`src/rtl/mem_port_arbiter.sv`:
```
// Shares one single-port memory bus between instruction fetch and the memory stage.
// Data requests win, a bounded streak counter guarantees fetch progress, one transaction in flight.
module mem_port_arbiter #(
  parameter int ADDR_WIDTH      = 32,
  parameter int DATA_WIDTH      = 32,
  parameter int MAX_DATA_STREAK = 4
) (
  input  logic                    clk,
  input  logic                    reset,
  input  logic                    fetch_req_valid,
  input  logic [ADDR_WIDTH-1:0]   fetch_addr,
  output logic                    fetch_ready,
  input  logic                    fetch_flush,
  output logic                    fetch_resp_valid,
  output logic [DATA_WIDTH-1:0]   fetch_rdata,
  input  logic                    data_req_valid,
  input  logic                    data_we,
  input  logic [ADDR_WIDTH-1:0]   data_addr,
  input  logic [DATA_WIDTH-1:0]   data_wdata,
  input  logic [DATA_WIDTH/8-1:0] data_wstrb,
  output logic                    data_ready,
  output logic                    data_resp_valid,
  output logic [DATA_WIDTH-1:0]   data_rdata,
  output logic                    mem_req_valid,
  input  logic                    mem_req_ready,
  output logic                    mem_we,
  output logic [ADDR_WIDTH-1:0]   mem_addr,
  output logic [DATA_WIDTH-1:0]   mem_wdata,
  output logic [DATA_WIDTH/8-1:0] mem_wstrb,
  input  logic                    mem_resp_valid,
  input  logic [DATA_WIDTH-1:0]   mem_rdata
);

  localparam int STRB_W   = DATA_WIDTH / 8;
  localparam int STREAK_W = $clog2(MAX_DATA_STREAK + 1);

  typedef enum logic [1:0] {ST_IDLE, ST_ISSUE, ST_WAIT} state_e;
  typedef enum logic {OWNER_FETCH = 1'b0, OWNER_DATA = 1'b1} owner_e;

  state_e              state;
  owner_e              owner;
  logic                drop;
  logic [STREAK_W-1:0] streak;

  logic streak_full;
  logic grant_data;
  logic grant_fetch;

  // NOTE: every always_comb output gets a default first so no path can infer a latch.
  always_comb begin
    streak_full = (streak == STREAK_W'(MAX_DATA_STREAK));
    grant_data  = 1'b0;
    grant_fetch = 1'b0;
    if (!reset && state == ST_IDLE) begin
      if (data_req_valid && !(fetch_req_valid && streak_full)) begin
        grant_data = 1'b1;
      end else if (fetch_req_valid) begin
        grant_fetch = 1'b1;
      end
    end
  end

  assign data_ready  = grant_data;
  assign fetch_ready = grant_fetch;

  // NOTE: state and registered outputs use non-blocking assignments only, so every
  // read in this block sees the pre-edge value regardless of statement order.
  always_ff @(posedge clk) begin
    if (reset) begin
      state            <= ST_IDLE;
      owner            <= OWNER_FETCH;
      drop             <= 1'b0;
      streak           <= '0;
      mem_req_valid    <= 1'b0;
      mem_we           <= 1'b0;
      mem_addr         <= '0;
      mem_wdata        <= '0;
      mem_wstrb        <= '0;
      fetch_resp_valid <= 1'b0;
      fetch_rdata      <= '0;
      data_resp_valid  <= 1'b0;
      data_rdata       <= '0;
    end else begin
      fetch_resp_valid <= 1'b0;
      data_resp_valid  <= 1'b0;
      case (state)
        ST_IDLE: begin
          drop <= 1'b0;
          if (grant_data) begin
            owner         <= OWNER_DATA;
            mem_req_valid <= 1'b1;
            mem_we        <= data_we;
            mem_addr      <= data_addr;
            mem_wdata     <= data_wdata;
            mem_wstrb     <= data_wstrb;
            state         <= ST_ISSUE;
            if (!fetch_req_valid) begin
              streak <= '0;
            end else if (!streak_full) begin
              streak <= streak + STREAK_W'(1);
            end
          end else if (grant_fetch) begin
            owner         <= OWNER_FETCH;
            mem_req_valid <= 1'b1;
            mem_we        <= 1'b0;
            mem_addr      <= fetch_addr;
            mem_wdata     <= '0;
            mem_wstrb     <= STRB_W'(0);
            state         <= ST_ISSUE;
            streak        <= '0;
          end
        end
        ST_ISSUE: begin
          if (owner == OWNER_FETCH && fetch_flush) begin
            drop <= 1'b1;
          end
          if (mem_req_ready) begin
            mem_req_valid <= 1'b0;
            state         <= ST_WAIT;
          end
        end
        ST_WAIT: begin
          if (owner == OWNER_FETCH && fetch_flush) begin
            drop <= 1'b1;
          end
          if (mem_resp_valid) begin
            state <= ST_IDLE;
            drop  <= 1'b0;
            if (owner == OWNER_DATA) begin
              data_resp_valid <= 1'b1;
              data_rdata      <= mem_we ? '0 : mem_rdata;
            end else if (!drop && !fetch_flush) begin
              // A flush landing on the response cycle still discards it.
              fetch_resp_valid <= 1'b1;
              fetch_rdata      <= mem_rdata;
            end
          end
        end
        default: state <= ST_IDLE;
      endcase
    end
  end

endmodule

```
`config.mk`:
```
export PLATFORM = ihp-sg13g2
export DESIGN_NAME = mem_port_arbiter
export DESIGN_NICKNAME = d
export VERILOG_FILES = /design/src/rtl/mem_port_arbiter.sv
export SDC_FILE = /design/constraint.sdc
export NUM_CORES = 1
export LEC_CHECK = 0
export BUFFER_PORTS_ARGS = -buffer_cell sg13g2_buf_1
export CAP_MARGIN = 20
export CORE_MARGIN = 25
export CORE_UTILIZATION = 45
export CTS_CLUSTER_DIAMETER = 100
export DETAILED_ROUTE_END_ITERATION = 8
export PLACE_DENSITY = 0.78
export SYNTH_ARGS = -nofsm -noshare
export SYNTH_HDL_FRONTEND = slang
export SYNTH_SLANG_ARGS = --single-unit
```
`constraint.sdc`:
```
create_clock -name clk -period 1.04 [get_ports clk]
set_clock_uncertainty 0.1 [all_clocks]
set_input_delay 0.208 -clock clk [delete_from_list [all_inputs] [get_ports clk]]
set_output_delay 0.208 -clock clk [all_outputs]
set_load 0.01 [all_outputs]
```
* Word level (Yosys, flattened, before mapping)
Cells that the tools add are included.
** Storage, ports and cells
- Register bits :: 143
- Output and inout bits :: 138
- Input port bits :: 140
** Cells by class
- Muxes and demuxes :: 33
- Reductions and logical operators :: 21
- Equality and inequality tests :: 7
- Bitwise operators :: 3
- Add/subtract/negate cells :: 1
** Operators with widths (number)
- $mux 32 :: 5
- $mux 1 :: 15
- $mux 3 :: 4
- $reduce_and 3->1 :: 4
- $mux 2 :: 4
- $mux 4 :: 2
- $ne 3x3->1 const B :: 2
- $pmux 2 s3 :: 1
- $logic_and 1x1->1 :: 5
- $logic_not 1->1 :: 4
- $ne 2x2->1 const B :: 2
- $reduce_and 4->1 :: 1
- $reduce_bool 2->1 :: 2
- $reduce_or 4->1 :: 1
- $add 3x1->3 const B :: 1
- $eq 3x3->1 const B :: 1
- $not 1->1 :: 3
- $pmux 1 s3 :: 1
- $reduce_bool 3->1 :: 1
- $reduce_or 3->1 :: 1
- $eq 2x1->1 const B :: 1
- $eq 2x2->1 const B :: 1
- $logic_not 2->1 :: 1
- $pmux 1 s2 :: 1
- $reduce_and 2->1 :: 1

* Logic depth before layout (Yosys ltp)
Gate-level depths: netlist of run 1.
- Depth in word-level cells :: 9
- Depth in mapped cells :: 7

* Least setup slack after synthesis of run 1
No wires, ideal clock.
- Kind :: reg2out
- Start :: register state[0]
- End :: output fetch_ready
- Setup slack :: -63 ps
- Stages on the path, launching flop included :: 6
- Arrival time :: 795 ps
- Path through :: dfrbpq_1 buf_16 nor3_1 nand2_1 a21oi_2 buf_8
** On the way
- Cells in the longest elaborated chain, start to end :: 3
** RTL lines
- start: declaration :: RTL line 40 : state_e state;
- start signal: assignment :: RTL line 70 : state <= ST_IDLE;
- start signal: assignment :: RTL line 96 : state <= ST_ISSUE;
- start signal: assignment :: RTL line 109 : state <= ST_ISSUE;
- $logic_not 2->1 :: RTL line 54 : if (!reset && state == ST_IDLE) begin
- $logic_and 1x1->1 :: RTL line 54
- $mux 1 :: RTL line 54
- end: declaration :: RTL line 12 : output logic fetch_ready,
No other way between the ends.

* Worst setup path after layout of run 1
- Start :: register state[1]
- End :: output data_ready
** On the way
- Cells in the longest elaborated chain, start to end :: 3
** RTL lines
- $logic_not 2->1 :: RTL line 54
- $logic_and 1x1->1 :: RTL line 54
- $mux 1 :: RTL line 54
- end: declaration :: RTL line 21 : output logic data_ready,
No other way between the ends.

==> run summary, run 1 <==
Status: complete, but fails checks
Failing checks: fanout limit, setup timing
Via density: 5.79
Yosys reg bits: 143
Ys Warns: 1
Mapped Area: 0.0119 mm2
Detailed placement HPWL: 25600 um
Core area: 0.0257 mm2
RSZ-0062 raised after global routing: true
Worst endpoint required time: 730 ps
Num CTS Buffers: 49
Leak: 549 nW
CTS root buffer: buf_8
Critical Path End: data_ready
FF-to-FF setup slack: -420 ps
Synth cell types: 27
Clk sinks: 143
Via count: 8101
Period minus WS final: 1500 ps
Max-cap violation count: 0
CP startpoint kind: register
Reg-to-Reg Start: streak[2]
Placer Congestion: 0.601
Worst hold path type: input pin to register
Arrival time worst endpoint: 1200 ps
Final net count: 1525
Fin cells: 1398
Register area: 0.00703 mm2
VDD IR max: 10400 uV
CP startpoint: state[1]
F_max: 665 MHz
Worst flop-to-flop path endpoint: mem_addr[1]
Final slew viol count: 0
Area of the multi-input gates: 0.00370 mm2
Max-fanout violation count: 1
Routed wire length: 46900 um
Pwr dens: 800 mW/mm2
Final hold slack: 57.7 ps
Leading area contributor after synthesis: dfrbpq_1
Worst-case clock buffer depth: 3
R2r worst-path depth: 10
Antenna diodes: 0
Starting Density: 46.2%
Final setup viols: 141
Cell row count: 42
DRT Pass-1 Iters: 5
Syn Area/Cell: 17.2 um2
Area Overhead vs Synth: 71.8%
Wire length per cell: 33.6 um
Yosys top cell area share: 59.0%
Most frequent cells in the layout: 324 x buf_1, 143 x tiehi, 135 x dlygate4sd3_1
Initial antenna violation count: 0
Vias in the first global route: 8050
Overall routing resource usage: 12.9%
Max FO, Critical Path: 3
Gate Count Post-Synth: 689
Worst-path clk slew: 30 ps
Worst slew pin tran: 237 ps
Die Y-Extent: 212 um
Largest net degree at the start of global routing: 17
Total negative slack: -36280 ps
Most common cell after layout, fill and taps aside: buf_1
Clock Latency Late Sink: 370 ps
Fill cells: 902
N_taps: 0
First-pass GRT wire length: 64300 um
CTS tree: done
Layout cell share with drive strength beyond 1: 14.1%
Crit path kind: register to primary output
Fin. Hold Viols: 0
Slew headroom: 90.5%
Chip Width: 212 um
Htree depth: 5
# placed instances: 1169
Routed Antenna Nets: 0
Worst setup EP type: primary output
Post-route setup slack: -463 ps
Top post-synthesis cells by area: dfrbpq_1 59%, nand2_1 8.5%, o21ai_1 5.6%
Global route overflow: 0
Die footprint: 0.0451 mm2
Seq/Total Area, Yosys: 59.0%
Final design utilization: 79.4%
IO Pins: 278
First-iteration detailed-routing DRC count: 795
Port bufs: 277
# DRC: 0
Fin crit share: 145%
[per-stage QoR]
stage | instance area, um2 | total power [W] | worst slack, ps
after global placement | 15700 | 0.00891 | -155
after floorplan | 13000 | 0.00842 | -34.9
after global routing | 20400 | 0.0167 | -519
after CTS | 19700 | 0.0159 | -395
after detailed placement | 15700 | 0.00894 | -175
final | 20400 | 0.0163 | -463
[cell usage after synthesis]
master    count
dfrbpq_1    143
nand2_1     139
inv_1       108
o21ai_1      73
a21oi_1      69
nand3b_1     34
a221oi_1     33
buf_2        17
buf_1        16
buf_8        16
nor2_1       11
nand2b_1      5
nor3_1        4
nor2b_1       3
or2_1         3
a22oi_1       2
buf_4         2
nor2_2        2
a21o_1        1
a21oi_2       1
and2_1        1
buf_16        1
inv_2         1
nand3_1       1
nand4_1       1
nor4_1        1
tiehi         1
[sequential cells by signal (all words and copies together), names as in the netlist, 2 cells and up]
signal,count
mem_addr,32
data_rdata,32
mem_wstrb,4
streak,3
fetch_rdata,32
state,2
mem_wdata,32
[worst min-delay path by stage]
stage	startpoint	endpoint	slack, ps	depth (start not counted)
finish	mem_resp_valid	drop	60	5
global placement	mem_wdata[30]	mem_wdata[30]	170	2
floorplan	drop	drop	170	2
global route	mem_resp_valid	drop	50	5
CTS	mem_resp_valid	drop	40	5
detailed placement	mem_wdata[31]	mem_wdata[31]	180	2
[report_power, final]
group / internal, W / switching [W] / total, W
combinational: 0.000839 / 0.000829 / 0.00167
sequential: 0.00778 / 0.000125 / 0.00790
clock: 0.00460 / 0.00214 / 0.00674
total: 0.0132 / 0.00309 / 0.0163
[critical path, cell delays in order (launching register included)]
cell      delay [ps]
dfrbpq_2         180
buf_8             70
nor3_2           160
nand3_1          120
buf_4            120
inv_8             30
buf_1             60
buf_2             90
[timing repair]
item,4_1_cts,5_1_grt
pin swaps,10,39
gates cloned,0,0
setup buffers,12,21
resized for setup,27,92
hold buffers,135,0
setup endpoints to repair,137,160
hold endpoints to repair,135,0
[layer usage]
| layer | track usage (%) | part of all wire (%) | routed length [um] |
|---|---|---|---|
| Metal2 | 32.9 | 50 | 23300 |
| Metal3 | 17.6 | 38 | 17600 |
| Metal4 | 3.15 | 12 | 5760 |
| Metal5 | 0 | 0.50 | 235 |
[logic make-up after synthesis]
| logic type | share of synthesized area, % |
|---|---|
| buffers and inverters | 11.1 |
| AOI/OAI and AO/OA | 15.3 |
| other | 0.0612 |
| and+or+nand+nor | 14.5 |
| DFF | 59.0 |
[final cells by class]
| class | instances | area share, % |
|---|---|---|
| multi-input combinational | 384 | 18.1 |
| clock inverter | 15 | 0.400 |
| clock buffer | 49 | 7.38 |
| timing repair buffer | 555 | 31.6 |
| tie | 143 | 5.09 |
| inverter | 109 | 2.97 |
| sequential | 143 | 34.5 |
Note: power is estimated with default switching activity, not from simulation.
==> inputs of run 2 (changes only) <==
--- a/config.mk
+++ b/config.mk
@@ -12,6 +12,7 @@
 export CTS_CLUSTER_DIAMETER = 100
 export DETAILED_ROUTE_END_ITERATION = 8
 export PLACE_DENSITY = 0.78
+export REMOVE_ABC_BUFFERS = 1
 export SYNTH_ARGS = -nofsm -noshare
 export SYNTH_HDL_FRONTEND = slang
 export SYNTH_SLANG_ARGS = --single-unit
==> run 2 against run 1 <==
The run still ends with fanout limit, setup timing unresolved. Register-to-register slack hardly changed. Die area unchanged. Sequential share of layout area is 1.1 points lower. Final area grew 3.4%. Critical path type is now register to register. Critical path depth rose by 1.
==> run summary, run 2 (synthesis gave the netlist of run 1 again) <==
F_max: 678 MHz (+1.9%)
Worst-case clock buffer depth: 3 (unchanged)
Routed Antenna Nets: 0 (unchanged)
Layout cell share with drive strength beyond 1: 20.8% (+6.7 points)
Detailed placement HPWL: 25800 um (+0.88%)
Worst-path clk slew: 30 ps (about the same)
Most frequent cells in the layout: 303 x buf_1, 143 x tiehi, 134 x dlygate4sd3_1
CP dominant cell by count: buf_1
Die Y-Extent: 212 um (unchanged)
Area Overhead vs Synth: 77.7%
Slowest CP cell: buf_1
Htree depth: 5 (unchanged)
Total negative slack: -22040 ps (+14240 ps)
Final net count: 1524 (-0.066%)
Pwr dens: 772 mW/mm2 (-3.5%)
Final slew viol count: 0 (unchanged)
Port bufs: 277 (unchanged)
Max-cap violation count: 0 (unchanged)
DRT Pass-1 Iters: 4 (-1)
Most common cell after layout, fill and taps aside: buf_1
N_taps: 0 (unchanged)
Via count: 8179 (+0.96%)
Clock Latency Late Sink: 370 ps (about the same)
Worst flop-to-flop path endpoint: mem_addr[11]
First-pass GRT wire length: 61900 um (-3.6%)
CP peak stage delay: 200 ps (+20 ps)
Starting Density: 46.2% (unchanged)
Die footprint: 0.0451 mm2 (unchanged)
Vias in the first global route: 7863 (-2.3%)
FF-to-FF setup slack: -430 ps (about the same)
Min-Delay Path Depth: 5 (unchanged)
Period minus WS final: 1470 ps (-28.4 ps)
Core area: 0.0257 mm2 (unchanged)
Clk sinks: 143 (unchanged)
Antenna diodes: 0 (unchanged)
Post-route setup slack: -435 ps (+28.4 ps)
R2r worst-path depth: 8 (-2)
Leak: 537 nW (-2.2%)
CP startpoint kind: register
Worst endpoint required time: 1160 ps (+430 ps)
# DRC: 0 (unchanged)
Hold Crit Start: mem_resp_valid
Status: complete, but fails checks
Crit path kind: register to register
CP Cell Sequence: nor2b_2, buf_1, nand2b_1, a21oi_2, buf_8, buf_1, buf_4, a221oi_1
Initial antenna violation count: 0 (unchanged)
Final Power: 0.0163 W (-0.21%)
Final setup viols: 138 (-2.1%)
Global route overflow: 0 (unchanged)
Largest net degree at the start of global routing: 17 (unchanged)
Pre-CTS setup slack: -244 ps (-68.8 ps)
CTS tree: done
Fill cells: 789 (-13%)
Chip Width: 212 um (unchanged)
Failing checks: fanout limit, setup timing
Wire length per cell: 33.6 um (+0.17%)
Cell row count: 42 (unchanged)
Worst slew pin tran: 232 ps (-5.65 ps)
Max FO, Critical Path: 8 (+5)
Fin crit share: 142% (-2.7 points)
Num CTS Buffers: 49 (unchanged)
Arrival time worst endpoint: 1600 ps (+400 ps)
Worst setup EP type: register
VDD IR max: 18800 uV (+80%)
Placer Congestion: 0.605 (+0.62%)
First-iteration detailed-routing DRC count: 849 (+6.8%)
RSZ-0062 raised after global routing: true
Reg-to-Reg Start: streak[2]
Max-fanout violation count: 1 (unchanged)
IO Pins: 278 (unchanged)
Via density: 5.85 (+1.0%)
Overall routing resource usage: 12.3% (-0.58 points)
CTS root buffer: buf_8
Slew headroom: 90.8% (+0.23 points)
Hold EP: state[1]
Routed wire length: 47000 um (about the same)
Fin. Hold Viols: 0 (unchanged)
Worst hold path type: input pin to register
-- run 2: cell count changes in the layout (fill, tap and decap cells not counted), sizes merged --
cell / previous run / this run
dlygate4sd3: 135 / 134
-- run 2: worst max-delay path, delay by kind of cell (launching register included) --
family | cells | cell delay [ps]
and+or+nand+nor | 2 | 210
buffers and inverters | 4 | 580
DFF | 1 | 180
AOI/OAI and AO/OA | 2 | 250
-- run 2: repair_timing --
action                                  CTS  global route
gates resized for setup                  39           213
endpoints found under the hold margin   134             0
hold buffers                            134             0
setup buffers                            31            14
endpoints found under the setup margin  140           164
pin swaps                                29            57
-- run 2: cell type report --
cell class	instances	area (um2)	area share, %
Inverter	109	606	2.87
Multi-Input combinational cell	384	4010	19.0
Timing Repair Buffer	554	6820	32.3
Sequential cell	143	7030	33.3
Clock inverter	15	81.6	0.387
Clock buffer	49	1500	7.13
Tie cell	143	1040	4.92
-- run 2: through the flow --
| step | cells | area (um2) | hold WS (ps) | utilization, % |
|---|---|---|---|---|
| after floorplan | 779 | 12200 | 161 | - |
| after detailed placement | 1174 | 15600 | 176 | 60.6 |
| after CTS | 1394 | 19700 | 9.61 | 76.8 |
| final | 1397 | 21100 | 34.4 | 82.1 |
| after global routing | 1397 | 21100 | 32.0 | 82.1 |
| after global placement | 1174 | 15600 | 170 | 60.6 |
-- run 2: how the worst max path moves through the flow --
stage	slack [ps]	endpoint	start
global route	-510	mem_addr[11]	streak[2]
global placement	-250	mem_addr[19]	reset
finish	-430	mem_addr[11]	streak[2]
floorplan	-1150	mem_addr[0]	state[1]
CTS	-350	fetch_ready	streak[2]
detailed placement	-240	mem_addr[4]	reset
-- run 2: power breakdown --
part / switching [W] / internal [W] / total, W
Clock: 0.00211 / 0.00460 / 0.00672
Combinational: 0.000814 / 0.000845 / 0.00166
Sequential: 0.000126 / 0.00778 / 0.00790
Total: 0.00305 / 0.0132 / 0.0163
-- run 2: layer usage --
layer / global-route usage, % / vias up / wire length (um)
Metal5: 0 / - / 92
Metal2: 31.0 / 3902 / 23000
Metal4: 1.44 / 20 / 4770
Metal1: - / 3635 / -
Metal3: 18.4 / 622 / 19100
==> inputs of run 3 (changes only) <==
==> constraint.sdc (replaced) <==
create_clock -name clk -period 1.2 [get_ports clk]
set_clock_uncertainty 0.1 [all_clocks]
set_input_delay 0.24 -clock clk [delete_from_list [all_inputs] [get_ports clk]]
set_output_delay 0.24 -clock clk [all_outputs]
set_load 0.01 [all_outputs]
==> run 3 against run 2 <==
The flow still finishes with violations (fanout limit, setup timing). Non-clock buffer count down 22. Clock power down 13%. Critical path depth down 3. Register-to-register slack better by 290 ps. Setup slack better by 200 ps. Final area down 5.8%. Final cell count down 1.6%. Via count down 5.9%. Combinational power down 19%. Critical path type is now register to primary output. Largest cell class unchanged. Largest power group unchanged. Highest routed layer unchanged.
==> run summary, run 3 (synthesis gave the netlist of run 1 again) <==
Core area: 0.0257 mm2 (unchanged)
Die footprint: 0.0451 mm2 (unchanged)
Layout cell share with drive strength beyond 1: 9.67% (-11 points)
DRT Pass-1 Iters: 5 (+1)
First-pass GRT wire length: 60100 um (-2.9%)
WL Metal3: 18300 um (-4.3%)
Final design utilization: 77.4% (-4.7 points)
Num CTS Buffers: 49 (unchanged)
Clk sinks: 143 (unchanged)
CP startpoint: state[1]
Largest net degree at the start of global routing: 17 (unchanged)
N_taps: 0 (unchanged)
Min-Delay Path Depth: 4 (-1)
CTS tree: done
Sw Share: 18.6% (-0.17 points)
Via density: 5.60 (-4.4%)
Final net count: 1502 (-1.4%)
Worst hold path type: input pin to register
Metal4 routed WL: 4510 um (-5.4%)
Max FO, Critical Path: 4 (-4)
Most common cell after layout, fill and taps aside: buf_1
# DRC: 0 (unchanged)
FF-to-FF setup slack: -140 ps (+290 ps)
Die Y-Extent: 212 um (unchanged)
Chip Width: 212 um (unchanged)
Total negative slack: -3960 ps (+18090 ps)
Global route overflow: 0 (unchanged)
Pwr dens: 705 mW/mm2 (-8.7%)
Reg-to-Reg Start: state[1]
Detailed placement HPWL: 25600 um (-0.82%)
Antenna diodes: 0 (unchanged)
Internal cell power: 0.0114 W (-14%)
Area Overhead vs Synth: 67.5%
Slew headroom: 91.5% (+0.73 points)
Final slew viol count: 0 (unchanged)
Final setup viols: 52 (-62%)
Overall routing resource usage: 12.0% (-0.27 points)
Htree depth: 5 (unchanged)
Clk pwr share: 41.5% (+0.2 points)
Wire length per cell: 31.9 um (-5.0%)
Clock Latency Late Sink: 370 ps (about the same)
Crit path kind: register to primary output
Max-cap violation count: 0 (unchanged)
Worst endpoint required time: 860 ps (-300 ps)
Initial antenna violation count: 0 (unchanged)
Gate power share: 9.6% (-0.6 points)
Period minus WS final: 1430 ps
CTS root buffer: buf_8
Hold EP: state[0]
VDD IR max: 14700 uV (-22%)
Sequential power share: 48.8% (+0.3 points)
Vias in the first global route: 7724 (-1.8%)
F_max: 699 MHz
Final hold slack: 61.0 ps (+26.5 ps)
Final Power: 0.0140 W (-14%)
CP startpoint kind: register
Routed Antenna Nets: 0 (unchanged)
R2r worst-path depth: 9 (+1)
Worst setup EP type: primary output
Fin. Hold Viols: 0 (unchanged)
RSZ-0062 raised after global routing: true
Sw Pwr: 0.00260 W (-15%)
Starting Density: 46.2% (unchanged)
Status: complete, but fails checks
First-iteration detailed-routing DRC count: 798 (-6.0%)
Cell row count: 42 (unchanged)
Routed wire length: 43900 um (-6.5%)
Dpl cell area: 0.0154 mm2 (-0.80%)
Hold Crit Start: mem_req_ready
Placer Congestion: 0.603 (-0.36%)
Failing checks: fanout limit, setup timing
Design Area, Final: 0.0199 mm2 (-5.8%)
Port bufs: 277 (unchanged)
Worst flop-to-flop path endpoint: mem_addr[11]
Fin crit share: 119%
IO Pins: 278 (unchanged)
Worst slew pin tran: 213 ps (-18.2 ps)
Post-route setup slack: -230 ps (+205 ps)
Arrival time worst endpoint: 1090 ps (-510 ps)
Leak: 579 nW (+7.9%)
Max-fanout violation count: 1 (unchanged)
Metal2 WL: 21100 um (-8.4%)
Most frequent cells in the layout: 328 x buf_1, 143 x tiehi, 139 x dfrbpq_1
Worst-case clock buffer depth: 3 (unchanged)
Worst-path clk slew: 30 ps (about the same)
Via count: 7700 (-5.9%)
[run 3: changes by cell type in the layout (fill, tap and decap cells not counted), moves of 16 or more]
cell,change
nand2_2,-63
buf_1,+25
nand2_1,+63
buf_2,-26
buf_8,-16
a21oi_1,+37
a21oi_2,-37
[run 3: layout make-up]
type | instances | area (um2)
multi-input cells | 384 | 3560
flip-flops and latches | 143 | 7010
clock inverters | 15 | 81.6
fillers | 889 | 5810
inverters | 109 | 606
tie cells | 143 | 1040
clock buffers | 49 | 1500
repair buffers | 532 | 6070
[run 3: worst max-delay path by stage]
| stage | cells past startpoint | to | slack [ps] |
|---|---|---|---|
| global placement | 7 | fetch_ready | -120 |
| floorplan | 4 | mem_addr[0] | -990 |
| CTS | 6 | fetch_ready | -270 |
| global route | 5 | fetch_ready | -300 |
| finish | 5 | fetch_ready | -230 |
| detailed placement | 7 | fetch_ready | -110 |
[run 3: timing repair]
item / in CTS / in global routing
hold buffers: 134 / 0
resized for setup: 22 / 46
setup buffers: 7 / 14
endpoints found under the hold margin: 134 / 0
pin swaps: 1 / 39
setup endpoints to repair: 31 / 137
[run 3: power groups by stage]
stage | combinational (W) | sequential, W | clock, W
after floorplan | 0.000291 | 0.00690 | 0
after global placement | 0.000855 | 0.00686 | 0
after detailed placement | 0.000866 | 0.00687 | 0
after CTS | 0.00117 | 0.00682 | 0.00577
after global routing | 0.00144 | 0.00685 | 0.00610
final | 0.00135 | 0.00684 | 0.00582
[run 3: stage by stage]
| stage | setup slack [ps] | instances |
|---|---|---|
| finish | -230 | 1375 |
| global route | -298 | 1375 |
| CTS | -266 | 1364 |
| detailed placement | -115 | 1160 |
| global placement | -124 | 1160 |
| floorplan | -994 | 779 |
[run 3: metal layers]
metal	part of all wire, %	up-vias	track usage [%]
Metal3	42	518	18.0
Metal5	0.10	-	0
Metal4	10	8	2.45
Metal2	48	3589	29.2
Metal1	-	3585	-
[run 3: critical path: stages (launching register included)]
cell and delay, ps:
dfrbpq_2 200, nor3_2 130, buf_2 120, nand2_2 50, a21oi_2 110, buf_8 110
